$ cat src/rtl/wave_scheduler.sv
// Ping-pong bank sequencer for the wave_logic datapath: load idle pair, wait, swap on frame tick.
// Optional WAIT watchdog enabled by defining WAVE_TIMEOUT_EN.
module wave_scheduler #(
   parameter int unsigned DECAY_FRAMES = 8,
   parameter int unsigned DECAY_MUL    = 724,
   parameter int unsigned TIMEOUT      = 4095
) (
   input  logic       clock,
   input  logic       reset,
   input  logic       vsync,
   input  logic       new_f_in,
   input  logic [4:0] freq_id1,
   input  logic [4:0] freq_id2,
   input  logic [3:0] bank_ready,
   output logic       load_strobe,
   output logic       load_bank,
   output logic [4:0] load_freq_a,
   output logic [4:0] load_freq_b,
   output logic       curr_w0,
   output logic [9:0] coeff,
   output logic       swap,
   output logic       busy,
   output logic       req_overwrite,
   output logic       calc_timeout
);

   typedef enum logic [1:0] {StIdle, StLoad, StWait, StSwap} state_e;

   state_e      state_q, state_d;
   logic        vsync_q;
   logic        frame_tick;
   logic        pend_valid_q, pend_valid_d;
   logic [4:0]  pend_a_q, pend_a_d;
   logic [4:0]  pend_b_q, pend_b_d;
   logic [1:0]  mask_q, mask_d;
   logic        curr_w0_q, curr_w0_d;
   logic [9:0]  coeff_q, coeff_d;
   logic [15:0] frame_cnt_q, frame_cnt_d;
   logic        load_strobe_q, load_strobe_d;
   logic        load_bank_q, load_bank_d;
   logic [4:0]  load_freq_a_q, load_freq_a_d;
   logic [4:0]  load_freq_b_q, load_freq_b_d;
   logic        swap_q, swap_d;
   logic        busy_q, busy_d;
   logic        req_overwrite_q, req_overwrite_d;
   logic        consume;
   logic [1:0]  ready_pair;
   logic [19:0] decay_prod;
   logic        unused_prod;

`ifdef WAVE_TIMEOUT_EN
   logic [11:0] wait_cnt_q, wait_cnt_d;
   logic        calc_timeout_q, calc_timeout_d;
`endif

   assign frame_tick  = vsync & ~vsync_q;
   assign ready_pair  = load_bank_q ? bank_ready[3:2] : bank_ready[1:0];
   assign decay_prod  = 20'(coeff_q) * 20'(DECAY_MUL);
   assign unused_prod = ^decay_prod[9:0];

   always_comb begin
      state_d         = state_q;
      pend_valid_d    = pend_valid_q;
      pend_a_d        = pend_a_q;
      pend_b_d        = pend_b_q;
      mask_d          = mask_q;
      curr_w0_d       = curr_w0_q;
      coeff_d         = coeff_q;
      frame_cnt_d     = frame_cnt_q;
      load_strobe_d   = 1'b0;
      load_bank_d     = load_bank_q;
      load_freq_a_d   = load_freq_a_q;
      load_freq_b_d   = load_freq_b_q;
      swap_d          = 1'b0;
      req_overwrite_d = 1'b0;
      consume         = 1'b0;
`ifdef WAVE_TIMEOUT_EN
      wait_cnt_d      = wait_cnt_q;
      calc_timeout_d  = 1'b0;
`endif

      unique case (state_q)
         StIdle: begin
            if (pend_valid_q || new_f_in) begin
               consume = 1'b1;
               state_d = StLoad;
            end
         end
         StLoad: begin
            mask_d  = 2'b00;
            state_d = StWait;
`ifdef WAVE_TIMEOUT_EN
            wait_cnt_d = 12'd0;
`endif
         end
         StWait: begin
            mask_d = mask_q | ready_pair;
            if (&mask_d) state_d = StSwap;
`ifdef WAVE_TIMEOUT_EN
            else if (wait_cnt_q == 12'(TIMEOUT - 1)) begin
               calc_timeout_d = 1'b1;
               state_d        = StIdle;
            end else wait_cnt_d = wait_cnt_q + 12'd1;
`endif
         end
         StSwap: begin
            if (frame_tick) begin
               swap_d      = 1'b1;
               curr_w0_d   = ~curr_w0_q;
               coeff_d     = 10'h3FF;
               frame_cnt_d = 16'd0;
               if (pend_valid_q) begin
                  consume = 1'b1;
                  state_d = StLoad;
               end else begin
                  state_d = StIdle;
               end
            end
         end
         default: state_d = StIdle;
      endcase

      if (frame_tick && !swap_d) begin
         if (frame_cnt_q == 16'(DECAY_FRAMES - 1)) begin
            frame_cnt_d = 16'd0;
            coeff_d     = decay_prod[19:10];
         end else begin
            frame_cnt_d = frame_cnt_q + 16'd1;
         end
      end

      // Target the pair that is idle after this edge; a same-cycle request bypasses pending.
      if (consume) begin
         pend_valid_d  = 1'b0;
         load_strobe_d = 1'b1;
         load_bank_d   = curr_w0_d;
         load_freq_a_d = new_f_in ? freq_id1 : pend_a_q;
         load_freq_b_d = new_f_in ? freq_id2 : pend_b_q;
      end else if (new_f_in) begin
         req_overwrite_d = pend_valid_q;
         pend_valid_d    = 1'b1;
         pend_a_d        = freq_id1;
         pend_b_d        = freq_id2;
      end

      busy_d = (state_d != StIdle) | swap_d;
   end

   always_ff @(posedge clock) begin
      vsync_q <= vsync;
      if (!reset) begin
         state_q         <= StIdle;
         pend_valid_q    <= 1'b0;
         pend_a_q        <= 5'h1F;
         pend_b_q        <= 5'h1F;
         mask_q          <= 2'b00;
         curr_w0_q       <= 1'b1;
         coeff_q         <= 10'h3FF;
         frame_cnt_q     <= 16'd0;
         load_strobe_q   <= 1'b0;
         load_bank_q     <= 1'b0;
         load_freq_a_q   <= 5'h1F;
         load_freq_b_q   <= 5'h1F;
         swap_q          <= 1'b0;
         busy_q          <= 1'b0;
         req_overwrite_q <= 1'b0;
      end else begin
         state_q         <= state_d;
         pend_valid_q    <= pend_valid_d;
         pend_a_q        <= pend_a_d;
         pend_b_q        <= pend_b_d;
         mask_q          <= mask_d;
         curr_w0_q       <= curr_w0_d;
         coeff_q         <= coeff_d;
         frame_cnt_q     <= frame_cnt_d;
         load_strobe_q   <= load_strobe_d;
         load_bank_q     <= load_bank_d;
         load_freq_a_q   <= load_freq_a_d;
         load_freq_b_q   <= load_freq_b_d;
         swap_q          <= swap_d;
         busy_q          <= busy_d;
         req_overwrite_q <= req_overwrite_d;
      end
   end

`ifdef WAVE_TIMEOUT_EN
   always_ff @(posedge clock) begin
      if (!reset) begin
         wait_cnt_q     <= 12'd0;
         calc_timeout_q <= 1'b0;
      end else begin
         wait_cnt_q     <= wait_cnt_d;
         calc_timeout_q <= calc_timeout_d;
      end
   end
   assign calc_timeout = calc_timeout_q;
`else
   logic unused_timeout;
   assign unused_timeout = ^32'(TIMEOUT);
   assign calc_timeout   = 1'b0;
`endif

   assign load_strobe   = load_strobe_q;
   assign load_bank     = load_bank_q;
   assign load_freq_a   = load_freq_a_q;
   assign load_freq_b   = load_freq_b_q;
   assign curr_w0       = curr_w0_q;
   assign coeff         = coeff_q;
   assign swap          = swap_q;
   assign busy          = busy_q;
   assign req_overwrite = req_overwrite_q;

endmodule

$ cat config.mk
export PLATFORM = ihp-sg13g2
export DESIGN_NAME = wave_scheduler
export DESIGN_NICKNAME = d
export VERILOG_FILES = /design/src/rtl/wave_scheduler.sv
export SDC_FILE = /design/constraint.sdc
export NUM_CORES = 1
export LEC_CHECK = 0
export ABC_AREA = 1
export BUFFER_PORTS_ARGS = -buffer_cell sg13g2_buf_2
export CAP_MARGIN = 20
export CORE_UTILIZATION = 30
export DETAILED_ROUTE_END_ITERATION = 10
export PLACE_DENSITY = 0.56
export SYNTH_ARGS = -nofsm -noshare
export SYNTH_HDL_FRONTEND = slang
export SYNTH_SLANG_ARGS = --single-unit
export TNS_END_PERCENT = 50
$ cat constraint.sdc
create_clock -name clock -period 2.3 [get_ports clock]
set_clock_uncertainty 0.15 [all_clocks]
set_input_delay 0.46 -clock clock [delete_from_list [all_inputs] [get_ports clock]]
set_output_delay 0.46 -clock clock [all_outputs]
set_load 0.05 [all_outputs]
==> results of run 1 <==
## power groups by stage
stage                     Clock [mW]  Sequential, mW  Combinational, mW
after floorplan                    0            1.42             0.0882
after global placement             0            1.38              0.177
after detailed placement           0            1.39              0.176
after CTS                       1.48            1.38              0.177
after global routing            1.51            1.38              0.196
final                           1.44            1.38              0.176
## layer usage
metal / share of wire / wire (µm) / vias to the layer above
Metal5: 0 / 0 / -
Metal4: 0.013 / 217 / 0
Metal3: 0.45 / 7389 / 38
Metal2: 0.54 / 8780 / 1989
Metal1: - / - / 2498
## placed cells by master (no fill, tap or decap), types with 3 or more instances in the layout
cell type	count
nand2b_1	14
a21oi_2	8
nor2b_2	5
inv_2	12
dfrbpq_2	6
o21ai_1	40
nor2_1	48
a21o_1	3
buf_2	56
inv_1	104
nor2_2	19
buf_8	3
buf_4	3
xor2_1	14
buf_16	16
and2_1	3
tiehi	58
xnor2_1	30
nor4_1	5
dfrbpq_1	52
nor3_1	14
nand4_1	6
nor2b_1	6
a22oi_1	28
nand2_2	42
nand2_1	94
a21oi_1	40
nand3_1	44
buf_1	84
## worst paths after layout
check                            startpoint          end  slack [ns]  cells after the start
worst min-delay path                  vsync      vsync_q        0.11                      1
worst min register to register  pend_b_q[2]  pend_b_q[2]        0.14                      2
worst max-delay path               coeff[5]     coeff[4]       -0.04                     19
worst max register to register     coeff[5]     coeff[4]       -0.04                     19
## kinds of logic after synthesis
| logic type | count (synthesis) | synth area share |
|---|---|---|
| AO/OA/AOI/OAI | 121 | 0.1461 |
| flip-flops | 58 | 0.3453 |
| other | 2 | 0.001764 |
| buffers and inverters | 131 | 0.1127 |
| AND/OR/NAND/NOR | 303 | 0.3166 |
| XOR/XNOR | 44 | 0.07761 |
## metrics by stage
stage                     setup TNS (ns)  setup slack (ns)
after global routing              -1.943           -0.2194
after detailed placement         -0.1470          -0.05464
after global placement          -0.05077          -0.03440
after CTS                              0          0.004168
after floorplan                        0          0.004961
final                            -0.1779          -0.04020
## timing repair
| item | 4_1_cts | 5_1_grt |
|---|---|---|
| setup buffers | 4 | 18 |
| setup endpoints to repair | 5 | 11 |
| pin swaps | 9 | 37 |
| resized for setup | 6 | 18 |
## area by class of cell
class	instances	area [µm²]
Fill cell	1814	16450
Multi-Input combinational cell	468	4502
Clock buffer	17	749.3
Timing Repair Buffer	145	1208
Inverter	110	620.5
Clock inverter	6	32.66
Tie cell	59	428.2
Sequential cell	58	2852
## sequential cells by signal, summed over array words and instances (netlist names), 2 cells and up
name and flops:
load_freq_b 5, mask_q 2, state_q 2, pend_b_q 5, coeff 10, frame_cnt_q 16, load_freq_a 5, pend_a_q 5
## worst register-to-register path: cells and delay by family, from the launching register on
family / cells / stage delay, ns
buffers and inverters: 4 / 0.36
and+or+nand+nor: 6 / 0.45
AOI/OAI and AO/OA: 4 / 0.33
DFF: 1 / 0.22
xor gates and xnor gates: 5 / 0.70
==> flow_summary_export.csv, run 1 <==
group,metric,value,unit
status,status,"finished, violations left",
status,violations,"max-fanout violations, negative setup slack",
synth,synth_cells,659,
floorplan,die_w,200.6,µm
worst_setup_path,cp.arrival,2.35,ns
detailed_routing,totalWireLength,16390,µm
power_and_ir_drop,p_leak,1065,nW
sta,relSlewSlack,0.8538,
clock_network,clkLatencyLatePin,0.29,ns
synth,yosys.area.top_type_share,0.3453,
floorplan,fp.dieH,200.6,µm
global_routing,gr-total-overflow,0,
detailed_routing,vias,4525,
worst_setup_path,cp_top_family,"XOR/XNOR gates",
sta,worst_slew_pin_slew,0.3666,ns
clock_network,clock-root-buffer,"buf_8",
global_routing,grt-busiest-layer,"Metal2",
worst_setup_path,crit_path_max_incr_delay,0.22,ns
layout,n_antenna_cell,0,
power_and_ir_drop,clkPwrFrac,0.481,
clock_network,clockBufferDepth,2,
global_routing,grt_max_degree,17,
synth,synth.largest_area_cell,"dfrbpq_1",
synth,syn_area,8230,µm²
floorplan,ios,45,
worst_setup_path,path_cells,"xnor2_1, buf_2, buf_1, xnor2_1, xor2_1, xor2_1, xor2_1, o21ai_1, inv_1, nand2_2, nor2b_2, buf_2, nand3b_1, nand2_2, nand2_2, nand2_2, o21ai_1, a21oi_1, o21ai_1",
place,gp_congestion,0.4976,
place,hpwlAfterDp,13250,µm
worst_setup_path,path_class,"reg -> reg",
clock_network,path_clk_slew,0.03,ns
synth,ys_types,32,
power_and_ir_drop,ir_drop,4202,µV
job,max-cap-violations,0,
floorplan,core_region_area,26840,µm²
sta,final-hold-violation-count,0,
global_routing,grt_pass1_vias,4604,
sta,rsz0062_at_grt,"yes",
detailed_routing,firstDrtPassIters,4,
power_and_ir_drop,p_comb_frac,0.059,
global_routing,metal2_usage,0.1379,
layout,final_util,0.3872,
place,placed_area,9380,µm²
worst_setup_path,cp_slowest_cell,"dfrbpq_2",
global_routing,antenna_found_initial,0,
detailed_routing,dr.first_iter.drc_count,214,
synth,synthTopCellsByCount,"nand2_1 (101), inv_1 (98), dfrbpq_1 (58), nor2_1 (52), nand3_1 (44)",
min_path,hold_class,"in -> reg",
detailed_routing,post_drt_wl_per_cell,18.99,µm
power_and_ir_drop,power_density,287.8,nW/µm²
synth,synth_area_per_cell,12.49,µm²
sta,timing.fmax,427.3,MHz
worst_setup_path,worst_setup_path_end_kind,"register",
global_routing,use_metal3,0.09542,
layout,post_route_cells_drive_above_1_share,0.1981,
sta,worst_slack,-0.04020,ns
sta,maxSlewViolCount,0,
clock_network,htreeDepth,4,
worst_setup_path,cp.required,2.31,ns
synth,synth_seq_cells,58,
layout,fin_nets,877,
sta,drv_fanout,1,
floorplan,n_tap_cell,0,
power_and_ir_drop,switching_share,0.1785,
detailed_routing,post-route-drc-count,0,
clock_network,numCtsBuffers,17,
global_routing,globalRoutemetal4Util,0,
detailed_routing,postRouteAntennaNets,0,
sta,finalSetupViolCount,6,
sta,timing.hold.ws,0.1147,ns
global_routing,grt_pass1_wl,26800,µm
floorplan,start_util,0.3067,
detailed_routing,via_per_inst,5.243,
power_and_ir_drop,power,2.991,mW
synth,synth.most_common_cell,"nand2_1",
clock_network,cts_tree,"built",
clock_network,clock_sinks,58,
worst_setup_path,crit_top_cell,"nand2_2",
layout,fin_area,10390,µm²
synth,synth_ff_type,"dfrbpq_1",
power_and_ir_drop,switchingPower,533.8,µW
floorplan,fp-row-count,43,
sta,post-route-min-period,2.340,ns
worst_setup_path,path_buf_inv,4,
place,dp_cells,819,
power_and_ir_drop,p_seq_frac,0.460,
worst_setup_path,path_max_fanout,4,
layout,stdcell_count,863,
power_and_ir_drop,internal_power,2.456,mW
synth,yosysSeqAreaShare,0.3453,
place,numPortBuffers,43,
worst_setup_path,start_kind,"register",
clock_network,postCtsHoldBufs,0,
layout,area_delta_synth_final,26.28,%
floorplan,die_area,40250,µm²
synth,yosysWarnings,1,
global_routing,grt.total_usage,0.05731,
sta,finalCritPeriodShare,1.017,
synth,yosys-top-cells-area,"dfrbpq_1 (35%), nand2_1 (8.9%), inv_1 (6.5%)",
No activity file was read; power rests on OpenSTA's default activity.
==> run 2: changes to the inputs <==
--- a/config.mk
+++ b/config.mk
@@ -11,6 +11,7 @@
 export CORE_UTILIZATION = 30
 export DETAILED_ROUTE_END_ITERATION = 10
 export PLACE_DENSITY = 0.56
+export SLEW_MARGIN = 20
 export SYNTH_ARGS = -nofsm -noshare
 export SYNTH_HDL_FRONTEND = slang
 export SYNTH_SLANG_ARGS = --single-unit
==> constraint.sdc (replaced) <==
create_clock -name clock -period 3 [get_ports clock]
set_clock_uncertainty 0.15 [all_clocks]
set_input_delay 0.6 -clock clock [delete_from_list [all_inputs] [get_ports clock]]
set_output_delay 0.6 -clock clock [all_outputs]
set_load 0.05 [all_outputs]
==> run 2 against run 1 <==
Against the previous run:
- the flow finishes with violations (max-fanout violations)
- utilization fell by 2.8 points
- non-clock buffer count shrank 84
- first-iteration DRC count decreased by 1.4%
- combinational power fell by 23%
- count of clock-buffer cells in the layout unchanged
- worst setup slack improved by 0.52 ns
- sequential cell count did not move
- critical path type unchanged
- highest routed layer unchanged
==> flow_summary_export.csv, run 2 (same netlist as run 1, synthesis figures left out) <==
group,metric,value,unit
global_routing,grt_max_degree,17,
global_routing,globalRoutemetal4Util,0,
clock_network,clockBufferDepth,2,
power_and_ir_drop,internal_power,1.882,mW
worst_setup_path,r2r_start,"coeff[6]",
sta,worst_slew_pin_slew,0.3401,ns
min_path,hold_class,"reg -> reg",
worst_setup_path,path_class,"reg -> reg",
power_and_ir_drop,switching_share,0.1774,
worst_setup_path,cp.arrival,2.54,ns
place,dp_slack,0.4761,ns
global_routing,metal2_usage,0.1329,
min_path,whs_path_depth,2,
layout,largest_reg_flops,16,
layout,layout_commonest_cell,"inv_1",
layout,area_delta_synth_final,17.13,%
floorplan,die_w,200.6,µm
layout,n_antenna_cell,0,
sta,post-route-min-period,2.520,ns
worst_setup_path,r2r_slack,0.48,ns
clock_network,clock_sinks,58,
clock_network,cts_tree,"built",
sta,drv_fanout,1,
detailed_routing,postRouteAntennaNets,0,
global_routing,use_metal3,0.09186,
global_routing,grt_pass1_vias,4309,
place,numPortBuffers,43,
layout,layout_common_cells,"inv_1 (104), nand2_1 (101), dfrbpq_1 (58), tiehi (58), nor2_1 (52)",
power_and_ir_drop,switchingPower,405.9,µW
floorplan,fp.dieH,200.6,µm
floorplan,fp-row-count,43,
power_and_ir_drop,p_leak,1107,nW
detailed_routing,totalWireLength,15950,µm
detailed_routing,vias,4187,
layout,post_route_cells_drive_above_1_share,0.1707,
clock_network,cts_setup_buffers,0,
worst_setup_path,start_kind,"register",
power_and_ir_drop,power_density,237.4,nW/µm²
worst_setup_path,cp.required,3.02,ns
clock_network,postCtsHoldBufs,0,
sta,finalCritPeriodShare,0.8401,
sta,worst_slack,0.4796,ns
sta,maxSlewViolCount,0,
job,max-cap-violations,0,
detailed_routing,post-route-drc-count,0,
worst_setup_path,path_max_fanout,8,
clock_network,path_clk_slew,0.03,ns
detailed_routing,post_drt_wl_per_cell,20.48,µm
floorplan,start_util,0.3067,
power_and_ir_drop,p_seq_frac,0.461,
sta,rsz0062_at_grt,"no",
worst_setup_path,r2r_end,"coeff[8]",
min_path,hold_path_end,"pend_b_q[0]",
layout,fin_nets,793,
sta,final-hold-violation-count,0,
status,violations,"max-fanout violations",
worst_setup_path,worst_setup_path_end_kind,"register",
sta,tns,0,ns
layout,regMostFlops,"frame_cnt_q",
clock_network,numCtsBuffers,17,
power_and_ir_drop,ir_drop,16820,µV
sta,finalSetupViolCount,0,
floorplan,n_tap_cell,0,
detailed_routing,dr.first_iter.drc_count,211,
sta,timing.hold.ws,0.1430,ns
floorplan,die_area,40250,µm²
clock_network,clock-root-buffer,"buf_8",
sta,relSlewSlack,0.8644,
global_routing,grt.total_usage,0.05521,
layout,n_fill_cell,1838,
detailed_routing,firstDrtPassIters,5,
global_routing,grt-busiest-layer,"Metal2",
clock_network,cts_resized,0,
worst_setup_path,reg2reg_depth,20,
global_routing,gr-total-overflow,0,
place,gp_congestion,0.5011,
status,status,"finished, violations left",
detailed_routing,via_per_inst,5.375,
global_routing,grt_pass1_wl,25600,µm
power_and_ir_drop,p_comb_frac,0.059,
sta,timing.fmax,396.8,MHz
floorplan,ios,45,
clock_network,clkLatencyLatePin,0.29,ns
clock_network,htreeDepth,4,
power_and_ir_drop,clkPwrFrac,0.481,
floorplan,core_region_area,26840,µm²
min_path,hold_start,"pend_b_q[0]",
global_routing,antenna_found_initial,0,
place,hpwlAfterDp,13010,µm
run 2: worst max-delay path, cell delays in order, from the launching register on:
cell and delay [ns]:
dfrbpq_1 0.33, xnor2_1 0.30, inv_2 0.08, nand3_1 0.08
nand3_1 0.19, nand3_1 0.11, nand3_1 0.18, nand2_1 0.09
nand2b_2 0.06, nand2_2 0.04, nor2_1 0.06, o21ai_1 0.17
nor2b_1 0.08, nand2_2 0.04, nand3_1 0.11, nand2_1 0.05
nand3_1 0.09, nand2_2 0.04, nand2_2 0.05, nand2_2 0.04
nand2_2 0.04
run 2: metrics by stage:
step / utilization / area (µm²) / cells / total power [mW]
after CTS: 0.3592 / 9640 / 779 / 2.312
final: 0.3592 / 9640 / 779 / 2.289
after global routing: 0.3592 / 9640 / 779 / 2.363
after detailed placement: 0.3300 / 8858 / 756 / 1.197
after global placement: 0.3300 / 8858 / 756 / 1.197
after floorplan: - / 8644 / 716 / 1.154
run 2: area by class of cell:
| class | instances | area (µm²) | share of cell area |
|---|---|---|---|
| tie cells | 59 | 428.2 | 0.04442 |
| repair buffers | 61 | 520.7 | 0.05402 |
| clock inverters | 6 | 32.66 | 0.003388 |
| clock buffers | 17 | 749.3 | 0.07773 |
| multi-input cells | 468 | 4447 | 0.4613 |
| inverters | 110 | 620.5 | 0.06437 |
| flip-flops and latches | 58 | 2841 | 0.2947 |
run 2: power groups by stage:
| stage | logic, mW | registers, mW | clock network, mW |
|---|---|---|---|
| 4_1_cts | 0.136 | 1.05 | 1.12 |
| 2_1_floorplan | 0.0677 | 1.09 | 0 |
| 3_3_place_gp | 0.135 | 1.06 | 0 |
| 6_report | 0.135 | 1.05 | 1.10 |
| 5_1_grt | 0.151 | 1.06 | 1.16 |
| 3_5_place_dp | 0.135 | 1.06 | 0 |
run 2: worst max-delay path by stage:
stage             start  endpoint  slack (ns)
6_report       coeff[6]  coeff[8]        0.48
2_1_floorplan  coeff[5]  coeff[8]        0.70
3_3_place_gp   coeff[6]  coeff[8]        0.49
3_5_place_dp   coeff[6]  coeff[8]        0.48
4_1_cts        coeff[6]  coeff[8]        0.46
5_1_grt        coeff[6]  coeff[8]        0.23
run 2: layer usage:
layer	share of wire	vias up	wire length, µm
Metal1	-	2332	-
Metal5	0	-	0
Metal3	0.46	41	7273
Metal4	0.012	0	188
Metal2	0.53	1814	8490
==> run 3: changes to the inputs <==
--- a/config.mk
+++ b/config.mk
@@ -10,7 +10,7 @@
 export CAP_MARGIN = 20
 export CORE_UTILIZATION = 30
 export DETAILED_ROUTE_END_ITERATION = 10
-export PLACE_DENSITY = 0.56
+export PLACE_DENSITY = 0.57
 export SLEW_MARGIN = 20
 export SYNTH_ARGS = -nofsm -noshare
 export SYNTH_HDL_FRONTEND = slang
==> constraint.sdc (replaced) <==
create_clock -name clock -period 2.17 [get_ports clock]
set_clock_uncertainty 0.15 [all_clocks]
set_input_delay 0.434 -clock clock [delete_from_list [all_inputs] [get_ports clock]]
set_output_delay 0.434 -clock clock [all_outputs]
set_load 0.05 [all_outputs]
==> run 3 against run 2 <==
Against the previous run:
- the flow finishes with violations (max-fanout violations, negative setup slack)
- highest routed layer unchanged
- hold slack worse by 0.061 ns
- global-route usage up 0.32 points
- maximum frequency up 11%
- via count up 9.0%
- die area unchanged
- non-clock buffer count up 111
- largest cell class unchanged
- register-to-register slack worse by 0.58 ns
- final cell count up 15%
- sequential share of layout area down 2.7 points
- critical path type unchanged
==> flow_summary_export.csv, run 3 (same netlist as run 1, synthesis figures left out) <==
group,metric,value,unit
status,status,"finished, violations left",
status,violations,"max-fanout violations, negative setup slack",
sta,finalSetupViolCount,7,
layout,fin_nets,904,
sta,final-hold-violation-count,0,
worst_setup_path,path_max_fanout,6,
sta,finalCritPeriodShare,1.047,
clock_network,clockBufferDepth,2,
place,numPortBuffers,43,
global_routing,grt_pass1_vias,4734,
clock_network,numCtsBuffers,17,
layout,area_delta_synth_final,29.61,%
worst_setup_path,path_class,"reg -> reg",
sta,maxSlewViolCount,0,
power_and_ir_drop,internal_power,2.658,mW
layout,regMostFlops,"frame_cnt_q",
detailed_routing,post-route-drc-count,0,
floorplan,die_w,200.6,µm
detailed_routing,firstDrtPassIters,4,
worst_setup_path,cp.arrival,2.30,ns
layout,layout_common_cells,"buf_1 (123), nand2_1 (96), inv_1 (93), tiehi (58), buf_2 (54)",
power_and_ir_drop,p_comb_frac,0.060,
detailed_routing,vias,4565,
detailed_routing,postRouteAntennaNets,0,
worst_setup_path,startpoint,"coeff[4]",
global_routing,grt_pass1_wl,27430,µm
global_routing,grt_max_degree,17,
clock_network,clkLatencyLatePin,0.30,ns
sta,post-route-min-period,2.272,ns
clock_network,clock_sinks,58,
sta,worst_slack,-0.1021,ns
floorplan,fp-row-count,43,
min_path,hold_class,"in -> reg",
layout,multi_input_area,4489,µm²
worst_setup_path,worst_setup_path_end_kind,"register",
power_and_ir_drop,clkPwrFrac,0.490,
layout,layout_commonest_cell,"buf_1",
layout,seqCellArea,2859,µm²
global_routing,grt.total_usage,0.05841,
floorplan,start_util,0.3067,
place,dp_slack,-0.09973,ns
clock_network,path_clk_slew,0.03,ns
global_routing,antenna_found_initial,0,
sta,relSlewSlack,0.8285,
floorplan,core_region_area,26840,µm²
layout,final_util,0.3974,
power_and_ir_drop,power,3.242,mW
clock_network,cts_tree,"built",
detailed_routing,via_per_inst,5.078,
floorplan,ios,45,
layout,n_antenna_cell,0,
power_and_ir_drop,switchingPower,582.8,µW
layout,post_route_cells_drive_above_1_share,0.2002,
place,hpwlAfterDp,13680,µm
sta,drv_fanout,1,
global_routing,gr-total-overflow,0,
power_and_ir_drop,power_density,303.9,nW/µm²
detailed_routing,post_drt_wl_per_cell,18.75,µm
layout,largest_reg_flops,16,
job,max-cap-violations,0,
power_and_ir_drop,switching_share,0.1798,
sta,timing.fmax,440.1,MHz
power_and_ir_drop,p_seq_frac,0.450,
floorplan,die_area,40250,µm²
sta,worst_slew_pin_slew,0.4301,ns
floorplan,n_tap_cell,0,
min_path,hold_start,"vsync",
worst_setup_path,start_kind,"register",
sta,rsz0062_at_grt,"yes",
worst_setup_path,cp.required,2.20,ns
layout,n_fill_cell,1795,
clock_network,htreeDepth,4,
power_and_ir_drop,p_leak,1053,nW
power_and_ir_drop,ir_drop,5711,µV
clock_network,clock-root-buffer,"buf_8",
worst_setup_path,r2r_start,"coeff[4]",
detailed_routing,dr.first_iter.drc_count,222,
floorplan,fp.dieH,200.6,µm
detailed_routing,totalWireLength,16850,µm
clock_network,postCtsHoldBufs,0,
place,gp_congestion,0.4966,
[run 3: changes by cell type in the layout (fill, tap and decap cells not counted), sizes merged]
cell	change
buf	+120
[run 3: power groups by stage]
stage          sequential (mW)  clock [mW]  combinational, mW
4_1_cts                   1.46        1.62              0.196
3_5_place_dp              1.47           0              0.195
2_1_floorplan             1.50           0             0.0935
3_3_place_gp              1.47           0              0.195
6_report                  1.46        1.59              0.196
5_1_grt                   1.46        1.67              0.217
[run 3: final timing paths]
path                 endpoint  slack (ns)  depth (start not counted)
setup / recovery     coeff[6]       -0.10                         20
setup reg to reg     coeff[6]       -0.10                         20
hold reg to reg   pend_a_q[1]        0.14                          2
hold / removal        vsync_q        0.08                          1
[run 3: area by class of cell]
type	count	share of cell area
tie cells	59	0.04014
clock inverters	6	0.003062
inverters	110	0.06004
clock buffers	26	0.07637
repair buffers	172	0.1315
multi-input cells	468	0.4208
flip-flops and latches	58	0.2681
[run 3: worst max-delay path, stage by stage (launching register included)]
cell      delay, ns
dfrbpq_2       0.23
inv_1          0.05
nand2_1        0.08
nand3_1        0.19
xor2_1         0.16
a21oi_1        0.16
nand3_1        0.18
a21oi_2        0.10
inv_2          0.04
nand3_1        0.07
nor2b_2        0.19
nand2_2        0.08
nor2_2         0.06
nand3_1        0.08
nand3_1        0.08
nor2_2         0.04
nor2_2         0.04
nand2_1        0.06
nand2_1        0.04
nand2_1        0.05
nand2_1        0.03
[run 3: metal layers]
layer   GRT usage  routed length (µm)
Metal4          0                 230
Metal2     0.1407                9098
Metal3    0.09716                7524
Metal5          0                   0
[run 3: metrics by stage]
stage          instance area (µm²)  instances  hold slack, ns  setup TNS [ns]
6_report                     10670        899         0.08183         -0.5246
5_1_grt                      10670        899         0.04005          -2.405
4_1_cts                      10520        887         0.05696         -0.3321
3_5_place_dp                  9544        839          0.1364         -0.5228
3_3_place_gp                  9544        839          0.1342         -0.3260
2_1_floorplan                 8660        716          0.1212       -0.008161
[run 3: repair_timing]
item | CTS | global route
pin swaps | 17 | 15
setup endpoints to repair | 8 | 13
gates resized for setup | 4 | 21
setup buffers | 16 | 12
